[src/rtl/cx_mac_cxu.sv]
// cx_mac_cxu: iterative multiply-accumulate CXU with registered response and status.
// Define CX_MAC_STATE_CTX_EN for four accumulators selected by cx_state_id; otherwise a single shared one.
module cx_mac_cxu #(
    parameter int BITS_PER_CYCLE = 4
) (
    input  logic        clk,
    input  logic        rst,
    input  logic        cxu_valid,
    input  logic [2:0]  cxu_func,
    input  logic [31:0] cxu_data0,
    input  logic [31:0] cxu_data1,
    input  logic [1:0]  cx_state_id,
    output logic        cxu_ready,
    output logic [31:0] cxu_response,
    output logic [3:0]  cxu_status
);
    localparam int CYC = 32 / BITS_PER_CYCLE;
`ifdef CX_MAC_STATE_CTX_EN
    localparam int NCTX = 4;
    localparam int SW = 2;
    logic [SW-1:0] sid_in;
    assign sid_in = cx_state_id;
`else
    localparam int NCTX = 1;
    localparam int SW = 1;
    logic [SW-1:0] sid_in;
    logic unused_sid;
    assign sid_in = 1'b0;
    assign unused_sid = ^cx_state_id;
`endif
    typedef enum logic [1:0] {IDLE, BUSY, DONE} state_t;
    state_t        state_q;
    logic [2:0]    func_q;
    logic [SW-1:0] sid_q;
    logic [63:0]   a_q;
    logic [31:0]   b_q;
    logic [63:0]   prod_q;
    logic [5:0]    cnt_q;
    logic          ready_q;
    logic [31:0]   resp_q;
    logic [3:0]    status_q;
    logic [31:0]   acc_q [NCTX];
    logic [2:0]    f;
    logic [SW-1:0] sid;
    logic [31:0]   old;
    logic [63:0]   pp;
    logic [63:0]   prod_d;
    logic [32:0]   sum;
    logic          mul_f;
    logic          fin;
    logic          we;
    logic [31:0]   resp_d;
    logic [31:0]   wdata;
    // In IDLE the live inputs drive the result path so non-multiply funcs finish in one cycle.
    always_comb begin
        f = state_q == IDLE ? cxu_func : func_q;
        sid = state_q == IDLE ? sid_in : sid_q;
        old = acc_q[sid];
        pp = '0;
        for (int i = 0; i < BITS_PER_CYCLE; i++) pp = pp + (b_q[i] ? a_q << i : 64'd0);
        prod_d = prod_q + pp;
        sum = {1'b0, old} + {1'b0, prod_d[31:0]};
        mul_f = f == 3'd0 || f == 3'd1 || f == 3'd5;
        fin = state_q == IDLE ? cxu_valid && !mul_f : state_q == BUSY && cnt_q == 6'd0;
        resp_d = f == 3'd0 ? sum[31:0] : f == 3'd1 ? prod_d[31:0] : f == 3'd5 ? prod_d[63:32] :
                 f < 3'd5 ? old : 32'd0;
        we = fin && (f == 3'd0 || f == 3'd3 || f == 3'd4);
        wdata = f == 3'd0 ? sum[31:0] : f == 3'd3 ? cxu_data0 : 32'd0;
    end
    always_ff @(posedge clk) begin
        if (rst) begin
            state_q <= IDLE;
            func_q <= '0;
            sid_q <= '0;
            a_q <= '0;
            b_q <= '0;
            prod_q <= '0;
            cnt_q <= '0;
            ready_q <= 1'b0;
            resp_q <= '0;
            status_q <= '0;
            for (int i = 0; i < NCTX; i++) acc_q[i] <= '0;
        end else begin
            ready_q <= fin;
            if (fin) begin
                resp_q <= resp_d;
                status_q <= {2'b00, f == 3'd0 && sum[32], f > 3'd5};
            end
            if (we) acc_q[sid] <= wdata;
            case (state_q)
                IDLE: if (cxu_valid) begin
                    func_q <= cxu_func;
                    sid_q <= sid_in;
                    a_q <= {32'd0, cxu_data0};
                    b_q <= cxu_data1;
                    prod_q <= '0;
                    cnt_q <= 6'(CYC - 1);
                    state_q <= mul_f ? BUSY : DONE;
                end
                BUSY: begin
                    prod_q <= prod_d;
                    a_q <= a_q << BITS_PER_CYCLE;
                    b_q <= b_q >> BITS_PER_CYCLE;
                    cnt_q <= cnt_q - 6'd1;
                    if (cnt_q == 6'd0) state_q <= DONE;
                end
                default: state_q <= IDLE;
            endcase
        end
    end
    assign cxu_ready = ready_q;
    assign cxu_response = resp_q;
    assign cxu_status = status_q;
endmodule

[config.mk]
export PLATFORM = ihp-sg13g2
export DESIGN_NAME = cx_mac_cxu
export DESIGN_NICKNAME = d
export VERILOG_FILES = /design/src/rtl/cx_mac_cxu.sv
export SDC_FILE = /design/constraint.sdc
export NUM_CORES = 1
export LEC_CHECK = 0
export ABC_AREA = 1
export ABC_CLOCK_PERIOD_IN_PS = 4000
export BUFFER_PORTS_ARGS = -buffer_cell sg13g2_buf_2
export CAP_MARGIN = 20
export CORE_UTILIZATION = 50
export DETAILED_ROUTE_END_ITERATION = 6
export GPL_TIMING_DRIVEN = 0
export PLACE_DENSITY = 0.7
export SLEW_MARGIN = 10
export SYNTH_ARGS = -nofsm -noshare
export SYNTH_HDL_FRONTEND = slang
export SYNTH_SLANG_ARGS = --single-unit
[constraint.sdc]
create_clock -name clk -period 4 [get_ports clk]
set_clock_uncertainty 0.05 [all_clocks]
set_input_delay 0 -clock clk [delete_from_list [all_inputs] [get_ports clk]]
set_output_delay 0 -clock clk [all_outputs]
set_load 0.02 [all_outputs]
; After elaboration in Yosys (flattened, before gate mapping)
; Memories as Yosys holds them, arrays and structs flattened.
; Index checks and enable logic that the tools add are counted.
[classes]
addsub = 6
multipliers = 0
div = 0
order_cmp = 2
n_eq_ne = 7
shifts = 0
n_mux = 31
n_bitwise = 0
n_reduce_logical = 17
[op_table]
columns = op, count
row1 = 64-bit 2-to-1 mux, 6
row2 = 64-bit adder, 4
row3 = 32-bit 2-to-1 mux, 8
row4 = 64-bit case mux with 2 select lines, 2
row5 = 32-bit case mux with 2 select lines, 1
row6 = 32-bit by 32-bit adder with 33-bit output, 1
row7 = 32-bit OR reduction, 1
row8 = 6-bit case mux with 2 select lines, 1
row9 = 1-bit 2-to-1 mux, 7
row10 = "3-bit equality test, second input constant", 2
row11 = 6-bit logical NOT, 1
row12 = 2-bit 2-to-1 mux, 3
row13 = 6-bit 2-to-1 mux, 1
row14 = 2-bit AND reduction, 3
row15 = "6-bit by 1-bit subtractor with 6-bit output, second input constant", 1
row16 = 1-bit logical AND, 4
row17 = 1-bit logical OR, 4
row18 = 2-bit case mux with 2 select lines, 1
row19 = "3-bit by 1-bit equality test with 1-bit output, second input constant", 1
row20 = "3-bit by 2-bit equality test with 1-bit output, second input constant", 1
row21 = "3-bit > comparator, second input constant", 1
row22 = 3-bit logical NOT, 1
row23 = "3-bit less-than comparator, second input constant", 1
row24 = 3-bit 2-to-1 mux, 1
row25 = 6 further kinds, 6
[totals]
regBits = 206
latchBits = 0
mem_bits_rw = 32
rom_bits = 0
inputBits = 72
elab_cells = 73
mem_count = 1
[mem_list]
columns = memory, words, width, read_ports, rd_ports_with_merged_regs, wr, line_no
row1 = acc_q, 1, 32, 1, 0, 1, 42  ; logic [31:0] acc_q [NCTX];

; Logic depth before layout (Yosys ltp)
[depth]
depth_word = 14
depth_mapped = 58

; Least setup slack after synthesis
; No wires, ideal clock.
[synth_timing]
path_type = register -> register
start = register b_q[0]
end = memory acc_q[0][29]
setup_time_ns = 0.116
arrival_time_ns = 3.609
path_slack_ns = 0.225
stages_incl_launch_ff = 43
n_path_buf = 3
path_cell_list = dfrbpq_1 > buf_16 > buf_16 > inv_2 > buf_4 > o21ai_1 > nand2b_1 > xnor2_1 > xnor2_1 > xnor2_1 > xor2_1 > xnor2_1 > xor2_1 > nand3_1 > nand2_2 > nand2_2 > o21ai_1 > xor2_1 > [... 7 more ...] > nand3_1 > nand2_2 > nand3_1 > nand2_2 > nand3_1 > nand2_2 > nand3_1 > nand2_2 > nand3_1 > nand2_2 > nand3_1 > nand2_2 > nand2_2 > nand2b_2 > nand3_1 > nand2_1 > nand2_2 > nand2_2
[synth_via]
elab_chain_len = 8
[synth_rtl]
columns = item, line_no
row1 = start: declaration, 36  ; logic [31:0] b_q;
row2 = start signal: assignment, 95  ; b_q <= cxu_data1;
row3 = start signal: assignment, 103  ; b_q <= b_q >> BITS_PER_CYCLE;
row4 = 64-bit 2-to-1 mux, 60  ; for (int i = 0; i < BITS_PER_CYCLE; i++) pp = pp + (b_q[i] ? a_q << i : 64'd0);
row5 = 64-bit adder (3 in a row), 60
row6 = 64-bit adder, 61  ; prod_d = prod_q + pp;
row7 = 32-bit by 32-bit adder with 33-bit output, 62  ; sum = {1'b0, old} + {1'b0, prod_d[31:0]};
row8 = 32-bit 2-to-1 mux, 68  ; wdata = f == 3'd0 ? sum[31:0] : f == 3'd3 ? cxu_data0 : 32'd0;
row9 = 32-bit 2-to-1 mux (no line), --
row10 = end: declaration, 42
; No other way between the ends.

; Worst setup path after layout
[layout_timing]
start = register b_q[1]
end = register resp_q[15] (netlist: cxu_response[15])
[layout_via]
elab_chain_len = 8
word_cells_on_any_way = 9
classes_between = add/sub: 5 / mux: 4
[layout_rtl]
columns = item, line_no
row1 = 64-bit 2-to-1 mux *, 60
row2 = 64-bit adder * (3 in a row), 60
row3 = 64-bit adder *, 61
row4 = "parallel branches: the longest is 2 deep, another holds 32-bit by 32-bit adder with 33-bit output", --
row5 = 32-bit 2-to-1 mux *, 65  ; resp_d = f == 3'd0 ? sum[31:0] : f == 3'd1 ? prod_d[31:0] : f == 3'd5 ? prod_d[63:32] :
row6 = end signal: assignment, 86  ; resp_q <= resp_d;
row7 = end: declaration, 40  ; logic [31:0] resp_q;
; Every way passes the cells marked *.
; A chain may end at the register's enable or synchronous reset.

==> summary.txt <==
1st-iter DRT viols -> 2047
Power Internal -> 5680 uW
Final GP Congestion -> 0.503
Vias in the first global route -> 25.7k
Vias per Instance -> 5.76
Origin of the worst min-delay path -> func_q[2]$_SDFFE_PP0P_
Max-cap violations -> 0
Worst EP required -> 4.09 ns
Initial antenna violation count -> 1
Chip width -> 325 um
Critical Path Start -> b_q[1]$_SDFFE_PP0P_
Diode count -> 0
Later-pin clock latency in the skew report -> 0.27 ns
Grt ovf -> 0
Reg clk slew, reported paths -> 0.03 ns
Synth area leader -> dfrbpq_1
H-tree lvl count -> 3
Critical path capture point type -> flip-flop
Clk pwr share -> 29.9%
Crit path DAT -> 4.91 ns
P_sw -> 2070 uW
Top post-synthesis cells by area -> dfrbpq_1 (28%), nand2_1 (11%), xnor2_1 (9.6%), a21oi_1 (9.2%), inv_1 (6.0%)
Tot GR Track Use -> 14.2%
Hold Fails Final Rpt -> 0
#FFs+latches synth -> 238
Layout cell share with drive strength beyond 1 -> 14.0%
Area delta synth->final -> 31.8%
Slowest Stage Delay on Critical Path -> 0.20 ns
Fraction of the mapped netlist area in simple logic gates -> 30.7%
Compound-Gate Fraction of Synth Area -> 18.8%
CTS tree -> built
Critical R2R Launch -> b_q[1]$_SDFFE_PP0P_
Mux cell area share after synthesis -> 0%
Initial Utilization -> 50.6%
Routed len/inst -> 25.2 um
Fin. max-slew vios -> 0
Finished Layout Cells -> 4844
DR top layer -> Metal5
Xor and xnor area share after synthesis -> 12.2%
Metal2 WL -> 57.8 mm
Most frequent cells after synthesis -> nand2_1 (650), inv_1 (465), a21oi_1 (428)
PD cells -> 140 nW/um^2
Wire length on Metal4 -> 11.4 mm
Area after DPL -> 45800 sq um
Synth top area share -> 27.7%
Worst slew margin -> 84.4%
Core Area -> 83300 sq um
F_max -> 207 MHz
Filler Cell Count -> 4373
Placed insts -> 4159
CTS root buf -> buf_16
Largest family of logic cells by synthesized area -> simple AND/OR/NAND/NOR gates
PnR worst setup slack -> -0.820 ns
Final WL -> 122 mm
First-pass GRT wire length -> 177 mm
Sw Ratio -> 26.7%
Top-count cell post-synth -> nand2_1
Status -> finished, violations left
Worst hold path class -> flip-flop to flip-flop
Combinational Power Share -> 25.7%
Synthesis warning total -> 1
Metal3 wire length -> 52.3 mm
DRC viols -> 0
CP max-delay cell -> dfrbpq_2
Final net count -> 4915
Critical path class -> flip-flop to flip-flop
Tapcells -> 0
Cell variety after synth -> 35
Synth Flop Type -> dfrbpq_1
Die Y-Extent -> 325 um
Drt pass-1 iters -> 5
Minimum clock period -> 4.82 ns
Final setup viols -> 66
IO Port Bufs -> 103
Sequential share of the synthesized area -> 27.7%
Top cell by count, worst path -> buf_1
Max-fanout violation count -> 0
Crit path max fanout -> 8
Final period utilization -> 120%
Largest net degree at the start of global routing -> 9
Die Area -> 106000 sq um
Cell Area, Synth -> 42100 sq um
Transition time of the tightest slew-check pin -> 0.391 ns
Via Count -> 27.9k
Post-synthesis cell count -> 3682
Share of power burned in registers -> 44.4%
Clock sinks -> 238
Mean post-synth cell area -> 11.4 sq um
Detailed Place HPWL -> 87.8 mm
Peak supply drop -> 6.44 mV
Design area -> 55500 sq um
IO Pins -> 109
Worst setup SP type -> flip-flop
Number of CTS-inserted buffers -> 39
Num rows -> 76
Post-DRT Antenna Nets -> 0
Lkg Pwr -> 2.06 uW
Failing checks -> negative setup slack
RSZ-0062 raised after global routing -> yes
Clock buffer depth -> 3
logic make-up after synthesis:
family,Yosys count
AOI/OAI and AO/OA,819
xor gates and xnor gates,355
buffers and inverters,685
DFF,238
other,2
and+or+nand+nor,1583
metrics by stage:
stage | total power, uW | util, % | worst slack [ns] | setup TNS, ns | hold slack, ns
floorplan | 4460 | - | 0.225 | 0 | 0.0525
global placement | 4880 | 53.8 | -0.580 | -17.22 | 0.152
detailed placement | 4980 | 55.0 | -2.66 | -125.85 | 0.151
CTS | 7560 | 64.7 | -0.388 | -12.04 | 0.227
global route | 7990 | 66.7 | -1.11 | -46.82 | 0.237
finish | 7750 | 66.7 | -0.820 | -25.18 | 0.245
cells in the final DEF (no fill, tap or decap), types with 10 or more instances in the layout:
cell	instances
nor2b_1	63
a21oi_2	65
buf_1	798
dfrbpq_1	236
a21o_1	90
nand2b_2	10
a22oi_1	50
nor3_2	19
nor2_2	85
inv_1	424
inv_2	48
buf_2	159
buf_16	69
o21ai_1	234
nor2b_2	12
and2_1	80
xor2_1	76
nand3_1	96
nor2_1	189
a21oi_1	374
xnor2_1	279
nand2_2	166
nor3_1	46
dlygate4sd3_1	70
nand2_1	545
tiehi	238
buf_8	20
buf_4	19
nand2b_1	246
nand3b_1	17
critical path, delay by kind of cell, from the launching register on:
family	cells	cell delay, ns
xor+xnor	1	0.17
simple gates	26	2.13
buf+inv	24	1.95
compound gates	3	0.20
flops	1	0.20
worst paths after layout:
path,cells after the start,slack (ns),endpoint
max reg2reg,54,-0.82,cxu_response[15]$_SDFFE_PP0P_
max,54,-0.82,cxu_response[15]$_SDFFE_PP0P_
min reg2reg,2,0.24,func_q[2]$_SDFFE_PP0P_
min,2,0.24,func_q[2]$_SDFFE_PP0P_
sequential cells by signal, indices dropped and copies added, names as in the netlist:
signal        cells
state_q           2
b_q              32
cxu_ready         1
cxu_status        2
func_q            3
acc_q            32
a_q              64
cxu_response     32
cnt_q             6
prod_q           64
what timing repair did:
action | in CTS | in global routing
gates resized for setup | 321 | 149
endpoints found under the hold margin | 101 | 0
setup buffers | 457 | 214
endpoints found under the setup margin | 87 | 83
pin swaps | 261 | 247
hold buffers | 70 | 0
area by class of cell:
class,count,area [sq um],area share [%]
clock buffer,41,1860,3.35
multi-input combinational,2757,27200,49.0
timing repair buffer,885,8180,14.7
clock inverter,1,7.26,0.0131
buffer,209,2210,3.99
tie,240,1740,3.14
sequential,238,11700,21.0
inverter,473,2680,4.82
power groups by stage:
stage          Combinational, uW  Sequential [uW]  Clock, uW
2_1_floorplan               1000             3460          0
3_3_place_gp                1410             3470          0
3_5_place_dp                1510             3470          0
4_1_cts                     1820             3440       2300
5_1_grt                     2150             3450       2390
6_report                    1990             3440       2320
layer usage:
layer / GRT usage [%] / vias to the layer above
Metal1: - / 13900
Metal2: 34.4 / 12600
Metal3: 22.6 / 1456
Metal4: 1.10 / 61
Metal5: 0 / -
Power figures use the tool's default switching activity.
